[config.mk]
export PLATFORM = ihp-sg13g2
export DESIGN_NAME = trdb_trace_ctrl
export DESIGN_NICKNAME = d
export VERILOG_FILES = /design/src/rtl/trdb_trace_ctrl.sv
export SDC_FILE = /design/constraint.sdc
export NUM_CORES = 1
export LEC_CHECK = 0
export BUFFER_PORTS_ARGS = -buffer_cell sg13g2_buf_2
export CAP_MARGIN = 20
export CELL_PAD_IN_SITES_DETAIL_PLACEMENT = 1
export CELL_PAD_IN_SITES_GLOBAL_PLACEMENT = 1
export CORE_ASPECT_RATIO = 0.9
export CORE_MARGIN = 30
export CORE_UTILIZATION = 47
export CTS_BUF_LIST = sg13g2_buf_8
export CTS_CLUSTER_SIZE = 7
export DETAILED_ROUTE_END_ITERATION = 8
export PLACE_DENSITY_LB_ADDON = 0.1
export SETUP_SLACK_MARGIN = 0.02
export SLEW_MARGIN = 15
export SYNTH_ARGS = -nofsm -noshare
export SYNTH_HDL_FRONTEND = slang
export SYNTH_SLANG_ARGS = --single-unit
[constraint.sdc]
create_clock -name clk_i -period 3.2 [get_ports clk_i]
set_input_delay 0.8 -clock clk_i [delete_from_list [all_inputs] [get_ports clk_i]]
set_output_delay 0.8 -clock clk_i [all_outputs]
set_load 0.1 [all_outputs]
[src/rtl/trdb_trace_ctrl.sv]
// Trace on/off sequencing controller: issues start/stop/resync packet requests
// and the deactivate pulse back to the control register.
module trdb_trace_ctrl #(
    parameter int RESYNC_W = 16
) (
    input  logic                clk_i,
    input  logic                rst_ni,
    input  logic                trace_enable_i,
    input  logic                nc_trace_qualified_i,
    input  logic                trigger_trace_off_i,
    input  logic [RESYNC_W-1:0] resync_max_i,
    input  logic                pkt_valid_i,
    input  logic                start_ack_i,
    input  logic                stop_ack_i,
    input  logic                resync_ack_i,
    input  logic                fifo_empty_i,
    output logic                trace_active_o,
    output logic                start_req_o,
    output logic                stop_req_o,
    output logic                resync_req_o,
    output logic                trace_req_deactivate_o,
    output logic [1:0]          state_o
);

    typedef enum logic [1:0] {
        IDLE     = 2'b00,
        STARTING = 2'b01,
        ACTIVE   = 2'b10,
        STOPPING = 2'b11
    } state_e;

    state_e state_q, state_d;

    logic                stop_acked_q;
    logic                off_cause_q;
    logic                resync_req_q;
    logic                deactivate_q;
    logic [RESYNC_W-1:0] resync_cnt_q;
    logic [RESYNC_W-1:0] resync_cnt_inc;

    logic go;
    logic stop;
    logic enter_stopping;
    logic enter_active;
    logic count_pkt;

    assign go   = trace_enable_i & nc_trace_qualified_i & ~trigger_trace_off_i;
    assign stop = ~trace_enable_i | ~nc_trace_qualified_i | trigger_trace_off_i;

    assign enter_stopping = (state_q != STOPPING) && (state_d == STOPPING);
    assign enter_active   = (state_q != ACTIVE) && (state_d == ACTIVE);
    assign count_pkt      = pkt_valid_i && (resync_max_i != '0);
    assign resync_cnt_inc = resync_cnt_q + RESYNC_W'(1);

    always_ff @(posedge clk_i or negedge rst_ni) begin
        if (!rst_ni) begin
            state_q <= IDLE;
        end else begin
            state_q <= state_d;
        end
    end

    // The start packet is never aborted: a stop seen while STARTING waits for the ack.
    always_comb begin
        state_d = state_q;
        case (state_q)
            IDLE: begin
                if (go) state_d = STARTING;
            end
            STARTING: begin
                if (start_ack_i) state_d = stop ? STOPPING : ACTIVE;
            end
            ACTIVE: begin
                if (stop) state_d = STOPPING;
            end
            STOPPING: begin
                if ((stop_ack_i || stop_acked_q) && fifo_empty_i) state_d = IDLE;
            end
            default: state_d = IDLE;
        endcase
    end

    always_ff @(posedge clk_i or negedge rst_ni) begin
        if (!rst_ni) begin
            stop_acked_q <= 1'b0;
            off_cause_q  <= 1'b0;
            deactivate_q <= 1'b0;
        end else begin
            deactivate_q <= 1'b0;
            if (enter_stopping && trigger_trace_off_i) begin
                off_cause_q <= 1'b1;
            end
            if (state_q == STOPPING) begin
                if (state_d == IDLE) begin
                    stop_acked_q <= 1'b0;
                    deactivate_q <= off_cause_q;
                    off_cause_q  <= 1'b0;
                end else if (stop_ack_i) begin
                    stop_acked_q <= 1'b1;
                end
            end
        end
    end

    // A stop in the same cycle as a threshold hit suppresses the resync request.
    always_ff @(posedge clk_i or negedge rst_ni) begin
        if (!rst_ni) begin
            resync_cnt_q <= '0;
            resync_req_q <= 1'b0;
        end else if (enter_active) begin
            resync_cnt_q <= '0;
            resync_req_q <= 1'b0;
        end else if (state_q == ACTIVE && state_d == ACTIVE) begin
            if (resync_ack_i) begin
                resync_req_q <= 1'b0;
            end
            if (resync_max_i == '0) begin
                resync_cnt_q <= '0;
            end else if (count_pkt) begin
                if (resync_cnt_inc == resync_max_i) begin
                    resync_cnt_q <= '0;
                    resync_req_q <= 1'b1;
                end else begin
                    resync_cnt_q <= resync_cnt_inc;
                end
            end
        end else begin
            resync_req_q <= 1'b0;
        end
    end

    assign state_o                = state_q;
    assign trace_active_o         = (state_q == ACTIVE);
    assign start_req_o            = (state_q == STARTING);
    assign stop_req_o             = (state_q == STOPPING) && !stop_acked_q;
    assign resync_req_o           = resync_req_q;
    assign trace_req_deactivate_o = deactivate_q;

endmodule

==> impl_metrics.env, run 1 <==
export IMPL_status="completed"
export IMPL_routed_via_count=1740
export IMPL_critical_path_buf_inv_count=3
export IMPL_slew_headroom=0.847
export IMPL_syn_area_per_cell_um2=14.3
export IMPL_vias_per_cell=6.44
export IMPL_postCtsSetupBuffers=0
export IMPL_wl_metal3_um=3260
export IMPL_cts_made_buffers=5
export IMPL_detail_route_wl_per_cell_um=27.6
export IMPL_ys_seq_area_frac=0.333
export IMPL_leakage_uw=0.170
export IMPL_gp_congestion=0.516
export IMPL_cp_depth=11
export IMPL_remaining_drc_errors=0
export IMPL_ys_ff_latch=22
export IMPL_setup_violations=0
export IMPL_antenna_left=0
export IMPL_drv_slew=0
export IMPL_synth_warnings=1
export IMPL_overflow=0
export IMPL_ys_types=35
export IMPL_totalWireLength_um=7440
export IMPL_rsz0062_at_grt="no"
export IMPL_fmax_mhz=398
export IMPL_clock_skew_final_ps=2.85
export IMPL_worstHoldStart="stop_acked_q"
export IMPL_cp_max_fo=8
export IMPL_ctsResizeCount=0
export IMPL_crit_path_start="resync_cnt_q[2]"
export IMPL_start_util=0.493
export IMPL_grt_max_degree=9
export IMPL_crit_top_cell="buf_1"
export IMPL_wl_metal2_um=4070
export IMPL_combPwrFrac=0.345
export IMPL_core_area_um2=6570
export IMPL_cts_hold_buf=0
export IMPL_clk_latency_ps=150
export IMPL_reg2regPathDepth=11
export IMPL_fp_dieArea_um2=20500
export IMPL_nets=296
export IMPL_r2r_start="resync_cnt_q[2]"
export IMPL_p_int_uw=652
export IMPL_synth_area_um2=3240
export IMPL_hold_depth=2
export IMPL_setup_tns_final_ps=0
export IMPL_die_h_um=139
export IMPL_n_tap_cell=0
export IMPL_die_w_um=148
export IMPL_grt_pass1_wl_um=11500
export IMPL_cts_root_buffer="buf_8"
export IMPL_syn_inst=226
export IMPL_drv_fanout=0
export IMPL_antenna_found_initial=0
export IMPL_slowest_stage="o21ai_1"
export IMPL_clkPwrFrac=0.192
export IMPL_hold_viol_final=0
export IMPL_final_common_cell="buf_2"
export IMPL_worst_slew_pin_transition_ps=383
export IMPL_area_delta_synth_final_pct=10.9
export IMPL_worst_endpoint_required_ps=3230
export IMPL_drv_cap=0
export IMPL_drt_pass1_iterations=4
export IMPL_portBuffers=32
export IMPL_clockBufferDepth=2
export IMPL_hold_slack_ps=301
export IMPL_synth_nets=252
export IMPL_mostFrequentLayoutCells="32 x buf_2, 22 x dfrbpq_1, 21 x nand2_1"
export IMPL_netSwitchingPower_uw=360
export IMPL_cts_tree="done"
export IMPL_clock_sinks=22
export IMPL_cp_end_kind="flop"
export IMPL_wl_metal4_um=120
export IMPL_switching_share=0.356
export IMPL_fin_crit_ps=2510
export IMPL_first_global_vias=1854
export IMPL_path_delay_family="simple AND/OR/NAND/NOR gates"
export IMPL_synth_ff_type="dfrbpq_1"
export IMPL_drive_above_1_share=0.156
export IMPL_hp_class="flop to flop"
export IMPL_fin_crit_sh=0.785
export IMPL_ioPinCount=33
export IMPL_critical_path_class="flop to flop"
export IMPL_rows=20
export IMPL_sequentialPowerShare=0.462
export IMPL_pwr_density_cell_nw_per_um2=282
export IMPL_diodes=0
export IMPL_drtIter0Drc=78
export IMPL_htree_levels=2
export IMPL_track_usage=0.0496
export IMPL_worstPathCellList="nand3_1, buf_1, nor3_2, and4_1, xnor2_1, nand4_1, o21ai_1, buf_1, buf_1, o21ai_1, a21o_1"
export IMPL_ir_worst_vdd_v=0.00405
export IMPL_topRoutingLayerUsed="Metal4"
export IMPL_clk_pin_slew_ps=30
export IMPL_crit_path_start_kind="flop"
export IMPL_dp_hpwl_um=6030
export IMPL_arrival_ps=2540
export IMPL_slowest_delay_ps=360
[flip-flops by register name, indices dropped and copies added, names as in the netlist]
signal / flops
off_cause_q: 1
resync_cnt_q: 16
resync_req_o: 1
state_o: 2
stop_acked_q: 1
trace_req_deactivate_o: 1
[power by group through the flow]
stage	Combinational (µW)	Sequential (µW)	Clock [µW]
6_report	350	468	195
5_1_grt	378	472	204
4_1_cts	353	468	197
3_5_place_dp	350	472	0
3_3_place_gp	345	471	0
2_1_floorplan	237	513	0
[kinds of logic after synthesis]
family                    after synthesis  share of synthesized area
buffers and inverters                  19                     0.0683
DFF                                    22                      0.333
AOI/OAI and AO/OA                      51                      0.162
muxes                                   5                     0.0280
xor gates and xnor gates               14                     0.0627
and+or+nand+nor                       115                      0.346
[Yosys cell counts, types with 2 or more instances]
cell      instances  share of area
a21o_1           15          0.059
a21oi_1          17          0.048
a22oi_1           2         0.0067
and2_1            4          0.011
and3_1            2         0.0078
buf_4             4          0.018
buf_8             2          0.015
dfrbpq_1         22           0.33
inv_1            10          0.017
mux2_1            5          0.028
nand2_1          21          0.047
nand2b_1          9          0.025
nand3_1           6          0.017
nand3b_1          3          0.012
nand4_1          12          0.040
nor2_1           12          0.027
nor2b_1          11          0.031
nor3_1            7          0.020
nor4_1           11          0.037
o21ai_1          16          0.045
or2_1             2         0.0056
or3_1             7          0.027
or4_1             2         0.0090
xnor2_1          10          0.045
xor2_1            4          0.018
[final timing paths]
path	endpoint	slack [ps]
worst max-delay path	resync_cnt_q[11]	690
worst min-delay path	stop_acked_q	300
worst max register to register	resync_cnt_q[11]	690
worst min register to register	stop_acked_q	300
max in group asynchronous	resync_cnt_q[0]	1820
min in group asynchronous	stop_acked_q	850
[layout make-up]
type | count | area (µm²)
inverter | 10 | 54.4
multi-input combinational | 185 | 1940
timing repair buffer | 46 | 392
clock buffer | 5 | 118
clock inverter | 2 | 10.9
fill | 496 | 2970
sequential | 22 | 1080
[worst min-delay path, stage by stage (launching register included)]
cell	delay, ps
dfrbpq_1	180
a21oi_1	50
a21oi_1	40
[routing by layer]
layer	vias up	global-route usage
Metal1	914	-
Metal2	798	0.124
Metal3	28	0.0788
Metal4	0	0
Metal5	-	0
[per-stage QoR]
step                      setup slack (ps)  area (µm²)   util  cells  power, µW
after detailed placement               590        3470  0.528    263        822
after CTS                              696        3590  0.547    270       1020
final                                  689        3590  0.547    270       1010
after global placement                 679        3470  0.528    263        816
after global routing                   489        3590  0.547    270       1050
after floorplan                        959        3240      -    226        750
(Power assumes the default switching activity.)
==> inputs of run 2 (changes only) <==
- CORE_UTILIZATION: 47 -> 41
- clock period: 3.2 -> 2.2 ns (I/O delays scaled with it)
==> impl_metrics.env, run 2 (synthesized netlist as in run 1, its figures left out) <==
export IMPL_fmax_mhz=494
export IMPL_antenna_left=0
export IMPL_clock_skew_final_ps=2.71
export IMPL_slowest_stage="and3_1"
export IMPL_fin_crit_sh=0.920
export IMPL_die_h_um=144
export IMPL_final_common_cell="buf_2"
export IMPL_crit_path_start_kind="flop"
export IMPL_wl_metal3_um=3730
export IMPL_slowest_delay_ps=220
export IMPL_totalWireLength_um=7790
export IMPL_rr_endpoint="resync_cnt_q[5]"
export IMPL_final_util=0.486
export IMPL_ioPinCount=33
export IMPL_wl_metal4_um=83
export IMPL_hold_viol_final=0
export IMPL_cts_hold_buf=0
export IMPL_crit_path_start="resync_cnt_q[2]"
export IMPL_portBuffers=32
export IMPL_cts_made_buffers=5
export IMPL_core_area_um2=7740
export IMPL_arrival_ps=2050
export IMPL_grt_max_degree=9
export IMPL_detail_route_wl_per_cell_um=27.0
export IMPL_clockBufferDepth=2
export IMPL_clock_sinks=22
export IMPL_area_delta_synth_final_pct=16.2
export IMPL_worstPathCellList="buf_1, and3_1, and2_1, a221oi_1, nor4_1, nand4_1, o21ai_1, buf_2, buf_2, buf_1, a21oi_1, a21o_1"
export IMPL_drv_cap=0
export IMPL_diodes=0
export IMPL_cts_tree="done"
export IMPL_rows=22
export IMPL_slew_headroom=0.891
export IMPL_gp_congestion=0.508
export IMPL_n_tap_cell=0
export IMPL_leakage_uw=0.237
export IMPL_setup_violations=0
export IMPL_rsz0062_at_grt="no"
export IMPL_die_w_um=154
export IMPL_cp_endpoint="resync_cnt_q[5]"
export IMPL_hold_slack_ps=298
export IMPL_worst_endpoint_required_ps=2230
export IMPL_ff2ff_setup_slack_ps=180
export IMPL_cp_max_fo=8
export IMPL_remaining_drc_errors=0
export IMPL_drive_above_1_share=0.170
export IMPL_topRoutingLayerUsed="Metal4"
export IMPL_r2r_start="resync_cnt_q[2]"
export IMPL_critical_path_class="flop to flop"
export IMPL_register_area_um2=1080
export IMPL_vias_per_cell=6.45
export IMPL_nets=314
export IMPL_top_register="resync_cnt_q"
export IMPL_clk_pin_slew_ps=30
export IMPL_drtIter0Drc=84
export IMPL_mostFrequentLayoutCells="35 x buf_2, 26 x buf_1, 22 x dfrbpq_1"
export IMPL_antenna_found_initial=0
export IMPL_cp_end_kind="flop"
export IMPL_htree_levels=2
export IMPL_largest_register_ffs=16
export IMPL_wl_metal2_um=3970
export IMPL_pwr_density_cell_nw_per_um2=399
export IMPL_fin_crit_ps=2020
export IMPL_first_global_vias=1899
export IMPL_ir_worst_vdd_v=0.00362
export IMPL_reg2regPathDepth=12
export IMPL_multi_input_area_um2=1950
export IMPL_fp_dieArea_um2=22200
export IMPL_worst_slew_pin_transition_ps=274
export IMPL_overflow=0
export IMPL_start_util=0.418
export IMPL_grt_pass1_wl_um=11900
export IMPL_drv_slew=0
export IMPL_clk_latency_ps=140
export IMPL_drt_pass1_iterations=4
export IMPL_drv_fanout=0
export IMPL_fill_cells=571
export IMPL_status="completed"
export IMPL_routed_via_count=1859
export IMPL_hp_class="flop to flop"
export IMPL_cts_root_buffer="buf_8"
export IMPL_dp_hpwl_um=6360
export IMPL_track_usage=0.0460
run 2: power breakdown:
part	internal, µW	switching (µW)
clock network	170	107
logic	179	371
registers	624	52.9
total	973	531
run 2: critical path, delay by kind of cell, from the launching register on:
family	cells	cell delay (ps)
simple gates	4	750
compound gates	4	440
buf+inv	4	510
flops	1	200
run 2: area by class of cell:
type / count / area share
multi-input cells: 185 / 0.517
flip-flops and latches: 22 / 0.286
repair buffers: 64 / 0.148
clock buffers: 5 / 0.0313
inverters: 10 / 0.0145
clock inverters: 2 / 0.00289
run 2: worst min path at each step:
stage,from,end,slack (ps),cells after the start
2_1_floorplan,stop_acked_q,stop_acked_q,270,2
3_3_place_gp,resync_req_o,resync_req_o,290,2
3_5_place_dp,stop_acked_q,stop_acked_q,290,2
4_1_cts,stop_acked_q,stop_acked_q,300,2
5_1_grt,stop_acked_q,stop_acked_q,320,2
6_report,stop_acked_q,stop_acked_q,300,2
run 2: layer usage:
layer   up-vias  global-route usage
Metal1      955                   -
Metal2      886               0.103
Metal3       18              0.0825
Metal4        0                   0
Metal5        -                   0
run 2: metrics by stage:
step / TNS (ps) / instances / setup WS [ps] / total power, µW / instance area, µm²
floorplan: 0 / 226 / 302 / 1090 / 3240
global placement: 0 / 275 / 157 / 1210 / 3580
detailed placement: -170 / 276 / -72.1 / 1220 / 3580
CTS: 0 / 283 / 29.5 / 1500 / 3710
global route: 0 / 288 / 21.1 / 1570 / 3760
finish: 0 / 288 / 176 / 1500 / 3760
run 2: what timing repair did:
action,CTS,global route
endpoints found under the setup margin,0,10
setup buffers,0,5
resized for setup,0,1
